`src/rtl/risc_cpu_param.sv`:
```
// risc_cpu_param: parametrised accumulator CPU core with an external single-port memory bus.
//
// ISA (3-bit opcode in word[ADDR_W+2:ADDR_W], operand in word[ADDR_W-1:0]):
//   000 HLT, 001 SKZ, 010 ADD, 011 AND, 100 XOR, 101 LDA, 110 STO, 111 JMP
// Every instruction is fetched in FETCH and decoded in EXEC.
// ALU/LDA/STO instructions then do one data access in MEMOP.
// HLT parks the core in HALTED until a resume pulse arrives.
// DATA_W must be at least ADDR_W+3 so that a memory word can hold a whole instruction.
//
// Parameters:
//   DATA_W    accumulator and memory word width
//   ADDR_W    address width (PC and operand)
//   RESET_PC  PC value after reset
//
// Ports:
//   clk        system clock, rising edge
//   rst        asynchronous active-low reset
//   resume     single-cycle pulse, leaves HALTED
//   mem_req    memory access request
//   mem_we     1 = write, 0 = read (valid with mem_req)
//   mem_addr   access address (valid with mem_req)
//   mem_wdata  write data, always the accumulator
//   mem_rdata  read data, sampled on the completing edge
//   mem_ready  access completes on an edge where mem_req and mem_ready are both high
//   halt       high while halted
//   pc, acc    debug views of the program counter and the accumulator
//   zero       acc == 0
//
// Optional feature, enabled by defining RISC_CPU_PERF_EN:
//   cyc_cnt  saturating count of cycles spent outside HALTED
//   ret_cnt  saturating count of retired instructions
module risc_cpu_param #(
  parameter int unsigned DATA_W   = 8,
  parameter int unsigned ADDR_W   = 5,
  parameter int unsigned RESET_PC = 0
) (
  input  logic              clk,
  input  logic              rst,
  input  logic              resume,
  output logic              mem_req,
  output logic              mem_we,
  output logic [ADDR_W-1:0] mem_addr,
  output logic [DATA_W-1:0] mem_wdata,
  input  logic [DATA_W-1:0] mem_rdata,
  input  logic              mem_ready,
  output logic              halt,
  output logic [ADDR_W-1:0] pc,
  output logic [DATA_W-1:0] acc,
  output logic              zero
`ifdef RISC_CPU_PERF_EN
  ,
  output logic [31:0]       cyc_cnt,
  output logic [31:0]       ret_cnt
`endif
);

  localparam int unsigned IrW = ADDR_W + 3;
  localparam logic [ADDR_W-1:0] ResetPc = ADDR_W'(RESET_PC);

  typedef enum logic [1:0] {StFetch, StExec, StMemop, StHalted} state_e;
  typedef enum logic [2:0] {
    OpHlt, OpSkz, OpAdd, OpAnd, OpXor, OpLda, OpSto, OpJmp
  } opcode_e;

  state_e            state_q, state_d;
  logic [ADDR_W-1:0] pc_q, pc_d;
  logic [DATA_W-1:0] acc_q, acc_d;
  // Only the opcode and operand fields are kept; higher word bits are ignored by the ISA.
  logic [IrW-1:0]    ir_q, ir_d;
  logic              bus_req, bus_we;

  opcode_e           opcode;
  logic [ADDR_W-1:0] operand;

  assign opcode  = opcode_e'(ir_q[IrW-1:ADDR_W]);
  assign operand = ir_q[ADDR_W-1:0];

  always_ff @(posedge clk or negedge rst) begin
    if (!rst) begin
      state_q <= StFetch;
      pc_q    <= ResetPc;
      acc_q   <= '0;
      ir_q    <= '0;
    end else begin
      state_q <= state_d;
      pc_q    <= pc_d;
      acc_q   <= acc_d;
      ir_q    <= ir_d;
    end
  end

  always_comb begin
    state_d  = state_q;
    pc_d     = pc_q;
    acc_d    = acc_q;
    ir_d     = ir_q;
    bus_req  = 1'b0;
    bus_we   = 1'b0;
    mem_addr = pc_q;

    unique case (state_q)
      StFetch: begin
        bus_req  = 1'b1;
        mem_addr = pc_q;
        if (mem_ready) begin
          ir_d    = mem_rdata[IrW-1:0];
          pc_d    = pc_q + ADDR_W'(1);
          state_d = StExec;
        end
      end
      StExec: begin
        unique case (opcode)
          OpHlt: state_d = StHalted;
          OpSkz: begin
            if (acc_q == '0) pc_d = pc_q + ADDR_W'(1);
            state_d = StFetch;
          end
          OpJmp: begin
            pc_d    = operand;
            state_d = StFetch;
          end
          OpAdd, OpAnd, OpXor, OpLda, OpSto: state_d = StMemop;
          default: state_d = StFetch;
        endcase
      end
      StMemop: begin
        bus_req  = 1'b1;
        bus_we   = (opcode == OpSto);
        mem_addr = operand;
        if (mem_ready) begin
          unique case (opcode)
            OpAdd:   acc_d = acc_q + mem_rdata;
            OpAnd:   acc_d = acc_q & mem_rdata;
            OpXor:   acc_d = acc_q ^ mem_rdata;
            OpLda:   acc_d = mem_rdata;
            default: acc_d = acc_q;
          endcase
          state_d = StFetch;
        end
      end
      StHalted: begin
        if (resume) state_d = StFetch;
      end
      default: state_d = StFetch;
    endcase
  end

  // Reset is FETCH, so request outputs are gated by rst to drop as soon as reset asserts.
  assign mem_req   = bus_req & rst;
  assign mem_we    = bus_we & rst;
  assign mem_wdata = acc_q;
  assign halt      = (state_q == StHalted);
  assign pc        = pc_q;
  assign acc       = acc_q;
  assign zero      = (acc_q == '0);

`ifdef RISC_CPU_PERF_EN
  logic        ret_inc;
  logic [31:0] cyc_cnt_q, ret_cnt_q;

  assign ret_inc = ((state_q == StExec) &&
                    (opcode == OpHlt || opcode == OpSkz || opcode == OpJmp)) ||
                   ((state_q == StMemop) && mem_ready);

  always_ff @(posedge clk or negedge rst) begin
    if (!rst) begin
      cyc_cnt_q <= '0;
      ret_cnt_q <= '0;
    end else begin
      if (state_q != StHalted && cyc_cnt_q != '1) cyc_cnt_q <= cyc_cnt_q + 32'd1;
      if (ret_inc && ret_cnt_q != '1) ret_cnt_q <= ret_cnt_q + 32'd1;
    end
  end

  assign cyc_cnt = cyc_cnt_q;
  assign ret_cnt = ret_cnt_q;
`endif

endmodule

```
`config.mk`:
```
export PLATFORM = asap7
export DESIGN_NAME = risc_cpu_param
export DESIGN_NICKNAME = d
export VERILOG_FILES = /design/src/rtl/risc_cpu_param.sv
export SDC_FILE = /design/constraint.sdc
export NUM_CORES = 1
export LEC_CHECK = 0
export ABC_CLOCK_PERIOD_IN_PS = 370
export BUFFER_PORTS_ARGS = -buffer_cell BUFx2_ASAP7_75t_R
export CAP_MARGIN = 20
export CORE_MARGIN = 1
export CORE_UTILIZATION = 50
export CORNER = TC
export DETAILED_ROUTE_END_ITERATION = 6
export PLACE_DENSITY_LB_ADDON = 0.05
export SYNTH_ARGS = -nofsm -noshare
export SYNTH_HDL_FRONTEND = slang
export SYNTH_SLANG_ARGS = --single-unit
```
`constraint.sdc`:
```
# times in ps, capacitances in fF
create_clock -name clk -period 370 [get_ports clk]
set_input_delay 18.5 -clock clk [delete_from_list [all_inputs] [get_ports clk]]
set_output_delay 18.5 -clock clk [all_outputs]
set_load 0.5 [all_outputs]
```
==> flow_metrics.env, run 1 <==
export IMPL_status="finished clean"
export IMPL_grt_pass1_vias=2200
export IMPL_dr_wl_m4_microns=56
export IMPL_place_port_buffers=41
export IMPL_finalCritPeriodShare=0.901
export IMPL_async_reset_ff_frac=1.00
export IMPL_cp_arrival_ps=367
export IMPL_switching_share=0.432
export IMPL_core_area_sq_um=57.6
export IMPL_rr_endpoint="acc[6]"
export IMPL_tns_ps=0
export IMPL_cp_slowest_cell="DFFASRHQNx1"
export IMPL_ff2ff_path_depth=9
export IMPL_tritoncts_num_buffers=3
export IMPL_setup_violations=0
export IMPL_cts_resized=0
export IMPL_start_util=0.513
export IMPL_dp_cells=351
export IMPL_min_period_ps=333
export IMPL_fin_nets=325
export IMPL_die_x_microns=9.69
export IMPL_wl_m2_microns=231
export IMPL_grtUsageTotal=0.0846
export IMPL_cp_required_ps=404
export IMPL_dpl_cell_area_sq_um=34.0
export IMPL_crit_fanout=4
export IMPL_dieHeight_microns=9.69
export IMPL_grt_pass1_wl_microns=996
export IMPL_tightest_slew_ps=155
export IMPL_drv_cap=0
export IMPL_r2r_start="acc[0]"
export IMPL_drt_total_wl_microns=624
export IMPL_htree_levels=1
export IMPL_vias_per_cell=6.64
export IMPL_worstSetupStartpointType="flop"
export IMPL_diodes=0
export IMPL_p_per_area_nw_per_um2=18200
export IMPL_utilization=0.613
export IMPL_max_freq_mhz=3000
export IMPL_place_hpwl_microns=480
export IMPL_hold_viol=0
export IMPL_vias=2437
export IMPL_synth_cells=245
export IMPL_seq_area_frac_synth=0.295
export IMPL_clkLatencyLatePin_ps=50
export IMPL_clkPwrFrac=0.068
export IMPL_fin_cells=367
export IMPL_first_pass_iters=3
export IMPL_synth_distinct_cells=36
export IMPL_stdcell_area_sq_um=35.3
export IMPL_p_leak_nw=24.4
export IMPL_die_area_sq_um=93.9
export IMPL_worstSetupEndpointType="flop"
export IMPL_internal_power_mw=0.364
export IMPL_path_class="reg2reg"
export IMPL_io_pins=42
export IMPL_avgSynthCellArea_sq_um=0.121
export IMPL_grt_max_degree=24
export IMPL_place_congestion=0.532
export IMPL_seq_power_share=0.266
export IMPL_drt_initial_drc_count=67
export IMPL_irDropWorstVdd_v=0.00316
export IMPL_syn_to_final_growth_pct=19.5
export IMPL_wl_m3_microns=315
export IMPL_overflow=0
export IMPL_r2r_slack_ps=37
export IMPL_num_fill_cells=347
export IMPL_drive_gt1_frac=0.363
export IMPL_ys_ff_latch=23
export IMPL_rsz0062_at_grt="false"
export IMPL_ys_warn_count=1
export IMPL_hold_path_cell_count=3
export IMPL_skew_ps=5.56
export IMPL_cts_tree="built"
export IMPL_min_from="mem_rdata[7]"
export IMPL_drc_errors=0
export IMPL_switching_power_mw=0.277
export IMPL_cts_clk_slew_worst_paths_ps=44
export IMPL_cpPeakStageDelay_ps=79
export IMPL_ant_nets=0
export IMPL_avgRoutedWirePerCell_microns=1.70
export IMPL_rows=28
export IMPL_clock_sinks=23
export IMPL_drv_slew=0
export IMPL_startpoint="acc[0]"
export IMPL_crit_path_frequent_cell="MAJx2"
export IMPL_min_path_type="in2reg"
export IMPL_crit_path_cell_trace="INVx1 -> AND2x2 -> FAx1 -> MAJx2 -> MAJx2 -> MAJx2 -> AO21x1 -> AO21x1 -> AND3x1"
export IMPL_power_frac_comb=0.666
export IMPL_root_buffer="BUFx2"
export IMPL_slew_headroom=0.517
export IMPL_ys_flop_type="DFFASRHQNx1"
export IMPL_endpoint="acc[6]"
export IMPL_syn_cell_area_sq_um=29.6
export IMPL_clk_path_buf_depth=2
## cell type report
cell class                 count  area (sq um)  share of cell area
inverter                      32          1.41              0.0400
sequential                    23          8.72               0.247
multi-input combinational    169          17.6               0.500
timing repair buffer          60          4.48               0.127
clock buffer                   4         0.423              0.0120
tap                           56          1.63              0.0462
tie                           23          1.01              0.0285
## state kept, by name (all words and copies together), names as in the netlist
| register | cells |
|---|---|
| state_q | 2 |
| acc | 8 |
| ir_q | 8 |
| pc | 5 |
## worst min-delay path by stage
stage / to / slack (ps)
final: ir_q[7] / 3
after floorplan: acc[0] / -3
after global routing: ir_q[7] / 2
after CTS: ir_q[7] / 2
after detailed placement: ir_q[1] / 40
after global placement: ir_q[2] / 39
## cells in the final DEF (no fill, tap or decap), types with 10 or more instances in the layout
cell,n
OR3x1,15
NAND2x1,13
BUFx2,56
TIEHIx1,23
AND2x2,10
DFFASRHQNx1,23
AO21x1,31
NOR2x1,20
INVx1,31
OA21x2,11
## routing by layer
metal,vias to the layer above,global-route usage,part of all wire
M3,137,0.182,0.50
M7,-,0,0
M6,0,0,0
M5,0,0.0197,0.034
M4,27,0.0189,0.090
M2,1331,0.187,0.37
M1,942,-,-
## synthesized netlist by cell type (5+ instances only)
library cell	count	share of area
AO21x1	31	0.092
INVx1	31	0.046
DFFASRHQNx1	23	0.30
NOR2x1	20	0.059
OR3x1	15	0.044
BUFx2	14	0.035
NAND2x1	13	0.038
OA21x2	11	0.038
AND2x2	10	0.030
XNOR2x2	9	0.049
AND3x1	8	0.024
OAI21x1	6	0.024
AND4x1	5	0.017
AOI22x1	5	0.025
MAJx2	5	0.022
OA211x2	5	0.020
## kinds of logic after synthesis
family	synth area share
AOI/OAI and AO/OA	0.258
adders and majority gates	0.0291
and+or+nand+nor	0.261
other	0.00148
buffers and inverters	0.107
xor gates and xnor gates	0.0488
DFF	0.295
## what timing repair did
item,in CTS,in global routing
hold buffers,12,0
hold endpoints to repair,32,0
setup buffers,0,0
## stage by stage
step,hold slack [ps],power [mW],worst slack [ps]
floorplan,-2.66,0.527,40.8
global placement,39.4,0.597,51.0
detailed placement,39.6,0.598,45.5
CTS,1.95,0.644,37.9
global route,1.96,0.669,25.1
finish,2.98,0.641,36.6
## critical path: cells and delay by family (launching register included)
kind / cells / cell delay [ps]
and+or+nand+nor: 2 / 52
AOI/OAI and AO/OA: 2 / 45
adders and majority gates: 4 / 120
buffers and inverters: 1 / 20
DFF: 1 / 79
## power by group through the flow
stage                     logic (mW)  clock network [mW]  registers [mW]
after global placement         0.424                   0           0.173
after CTS                      0.429              0.0447           0.171
after floorplan                0.369                   0           0.158
final                          0.427              0.0435           0.170
after global routing           0.450              0.0461           0.174
after detailed placement       0.425                   0           0.174
(Power assumes the default switching activity.)
==> inputs of run 2 (changes only) <==
--- a/config.mk
+++ b/config.mk
@@ -9,7 +9,7 @@
 export BUFFER_PORTS_ARGS = -buffer_cell BUFx2_ASAP7_75t_R
 export CAP_MARGIN = 20
 export CORE_MARGIN = 1
-export CORE_UTILIZATION = 50
+export CORE_UTILIZATION = 35
 export CORNER = TC
 export DETAILED_ROUTE_END_ITERATION = 6
 export PLACE_DENSITY_LB_ADDON = 0.05
==> run 2 against run 1 <==
Power increased by 0.89%. First-iteration DRC count decreased by 27%. Cell count increased by 3.0%. Die area increased by 33%. Clock power increased by 3%. Non-clock buffer count increased by 1. Via count unchanged. Critical path depth unchanged. Maximum frequency about the same. Hold slack got worse by 2.8 ps. Worst setup slack got worse by 0.075 ps. Global-route usage decreased by 1.5 points.
==> flow_metrics.env, run 2 (synthesis gave the netlist of run 1 again) <==
export IMPL_diodes=0
export IMPL_crit_fanout=4
export IMPL_ant_nets=0
export IMPL_layout_commonest_cell="BUFx2"
export IMPL_worstSetupStartpointType="flop"
export IMPL_root_buffer="BUFx2"
export IMPL_drv_slew=0
export IMPL_dr_wl_m4_microns=52
export IMPL_r2r_slack_ps=37
export IMPL_grt_pass1_vias=2276
export IMPL_die_area_sq_um=125
export IMPL_clkLatencyLatePin_ps=52
export IMPL_worstSetupEndpointType="flop"
export IMPL_crit_buf_inv=1
export IMPL_avgRoutedWirePerCell_microns=1.84
export IMPL_path_depth=9
export IMPL_dieHeight_microns=11.2
export IMPL_drc_errors=0
export IMPL_wl_m3_microns=348
export IMPL_path_class="reg2reg"
export IMPL_maxUsedRoutingLayer="M5"
export IMPL_hold_path_cell_count=3
export IMPL_place_congestion=0.502
export IMPL_drv_cap=0
export IMPL_syn_to_final_growth_pct=20.8
export IMPL_clock_sinks=23
export IMPL_overflow=0
export IMPL_fin_nets=326
export IMPL_place_hpwl_microns=531
export IMPL_cp_slowest_cell="DFFASRHQNx1"
export IMPL_max_freq_mhz=3000
export IMPL_postCtsSetupBuffers=0
export IMPL_clk_path_buf_depth=2
export IMPL_rsz0062_at_grt="false"
export IMPL_grtUsageTotal=0.0692
export IMPL_crit_path_cell_trace="INVx1 -> AND2x2 -> FAx1 -> MAJx2 -> MAJx2 -> MAJx2 -> AO21x1 -> AO21x1 -> AND3x1"
export IMPL_core_area_sq_um=81.3
export IMPL_min_from="mem_rdata[7]"
export IMPL_ff2ff_path_depth=9
export IMPL_cts_clk_slew_worst_paths_ps=46
export IMPL_irDropWorstVdd_v=0.00300
export IMPL_num_fill_cells=480
export IMPL_die_x_microns=11.2
export IMPL_endpoint="acc[6]"
export IMPL_slew_headroom=0.526
export IMPL_r2r_start="acc[0]"
export IMPL_crit_family="adder cells"
export IMPL_min_path_type="in2reg"
export IMPL_start_util=0.363
export IMPL_tritoncts_num_buffers=3
export IMPL_rows=33
export IMPL_rr_endpoint="acc[6]"
export IMPL_wl_m2_microns=273
export IMPL_io_pins=42
export IMPL_tns_ps=0
export IMPL_place_port_buffers=41
export IMPL_multi_input_comb_area_sq_um=17.6
export IMPL_p_leak_nw=24.5
export IMPL_tightest_slew_ps=152
export IMPL_mostFrequentLayoutCells="56 x BUFx2, 31 x INVx1, 31 x AO21x1, 23 x DFFASRHQNx1, 23 x TIEHIx1"
export IMPL_dp_slack_ps=45.9
export IMPL_crit_path_frequent_cell="MAJx2"
export IMPL_htree_levels=1
export IMPL_vias_per_cell=6.45
export IMPL_drt_total_wl_microns=696
export IMPL_first_pass_iters=3
export IMPL_finalCritPeriodShare=0.901
export IMPL_vias=2437
export IMPL_cpPeakStageDelay_ps=80
export IMPL_drt_initial_drc_count=49
export IMPL_grt_pass1_wl_microns=1100
export IMPL_min_period_ps=333
export IMPL_grt_max_degree=24
export IMPL_cp_required_ps=406
export IMPL_skew_ps=5.76
export IMPL_startpoint="acc[0]"
export IMPL_setup_ws_ps=36.6
export IMPL_regArea_sq_um=8.72
export IMPL_setup_violations=0
export IMPL_cts_tree="built"
export IMPL_drive_gt1_frac=0.365
export IMPL_status="finished clean"
export IMPL_hold_viol=0
export IMPL_cts_resized=0
export IMPL_p_per_area_nw_per_um2=18100
export IMPL_cp_arrival_ps=369
==> run 2: changes by cell type in the layout (fill, tap and decap cells not counted) <==
cell,change
BUFx3,+1
==> run 2: layout make-up <==
type | count | area share
timing repair buffer | 61 | 0.128
inverter | 32 | 0.0396
sequential | 23 | 0.244
tap | 66 | 0.0539
clock buffer | 4 | 0.0118
multi-input combinational | 169 | 0.494
tie | 23 | 0.0282
==> run 2: what timing repair did <==
item | in CTS | in global routing
setup endpoints to repair | 0 | 0
hold endpoints to repair | 32 | 0
hold buffers | 12 | 0
==> run 2: per-stage QoR <==
| stage | std cells | total power [mW] | instance area (sq um) | hold WS [ps] | util |
|---|---|---|---|---|---|
| 2_1_floorplan | 267 | 0.527 | 30.5 | -2.66 | - |
| 3_3_place_gp | 362 | 0.605 | 34.4 | 41.2 | 0.423 |
| 3_5_place_dp | 362 | 0.604 | 34.4 | 41.3 | 0.423 |
| 4_1_cts | 378 | 0.650 | 35.7 | 0.0947 | 0.439 |
| 5_1_grt | 378 | 0.678 | 35.7 | 0.129 | 0.439 |
| 6_report | 378 | 0.647 | 35.7 | 0.185 | 0.439 |
==> run 2: worst register-to-register path, stage by stage (launching register included) <==
cell,delay (ps)
DFFASRHQNx1,80
INVx1,20
AND2x2,28
FAx1,32
MAJx2,38
MAJx2,27
MAJx2,24
AO21x1,25
AO21x1,20
AND3x1,24
==> run 2: worst min-delay path by stage <==
| stage | end | slack [ps] |
|---|---|---|
| after floorplan | acc[0] | -3 |
| after global placement | acc[5] | 41 |
| after detailed placement | acc[5] | 41 |
| after CTS | ir_q[7] | 0.09 |
| after global routing | ir_q[7] | 0.1 |
| final | ir_q[7] | 0.2 |
==> run 2: per-layer routing <==
layer / up-vias / GRT usage
M5: 0 / 0.0155
M6: 0 / 0
M4: 29 / 0.0182
M2: 1351 / 0.153
M7: - / 0
M1: 944 / -
M3: 113 / 0.147
==> run 2: where the power goes <==
part / leakage [nW] / total (mW) / internal, mW / switching [mW]
Combinational: 20.0 / 0.431 / 0.222 / 0.209
Sequential: 4.05 / 0.171 / 0.124 / 0.0470
Clock: 0.512 / 0.0449 / 0.0198 / 0.0252
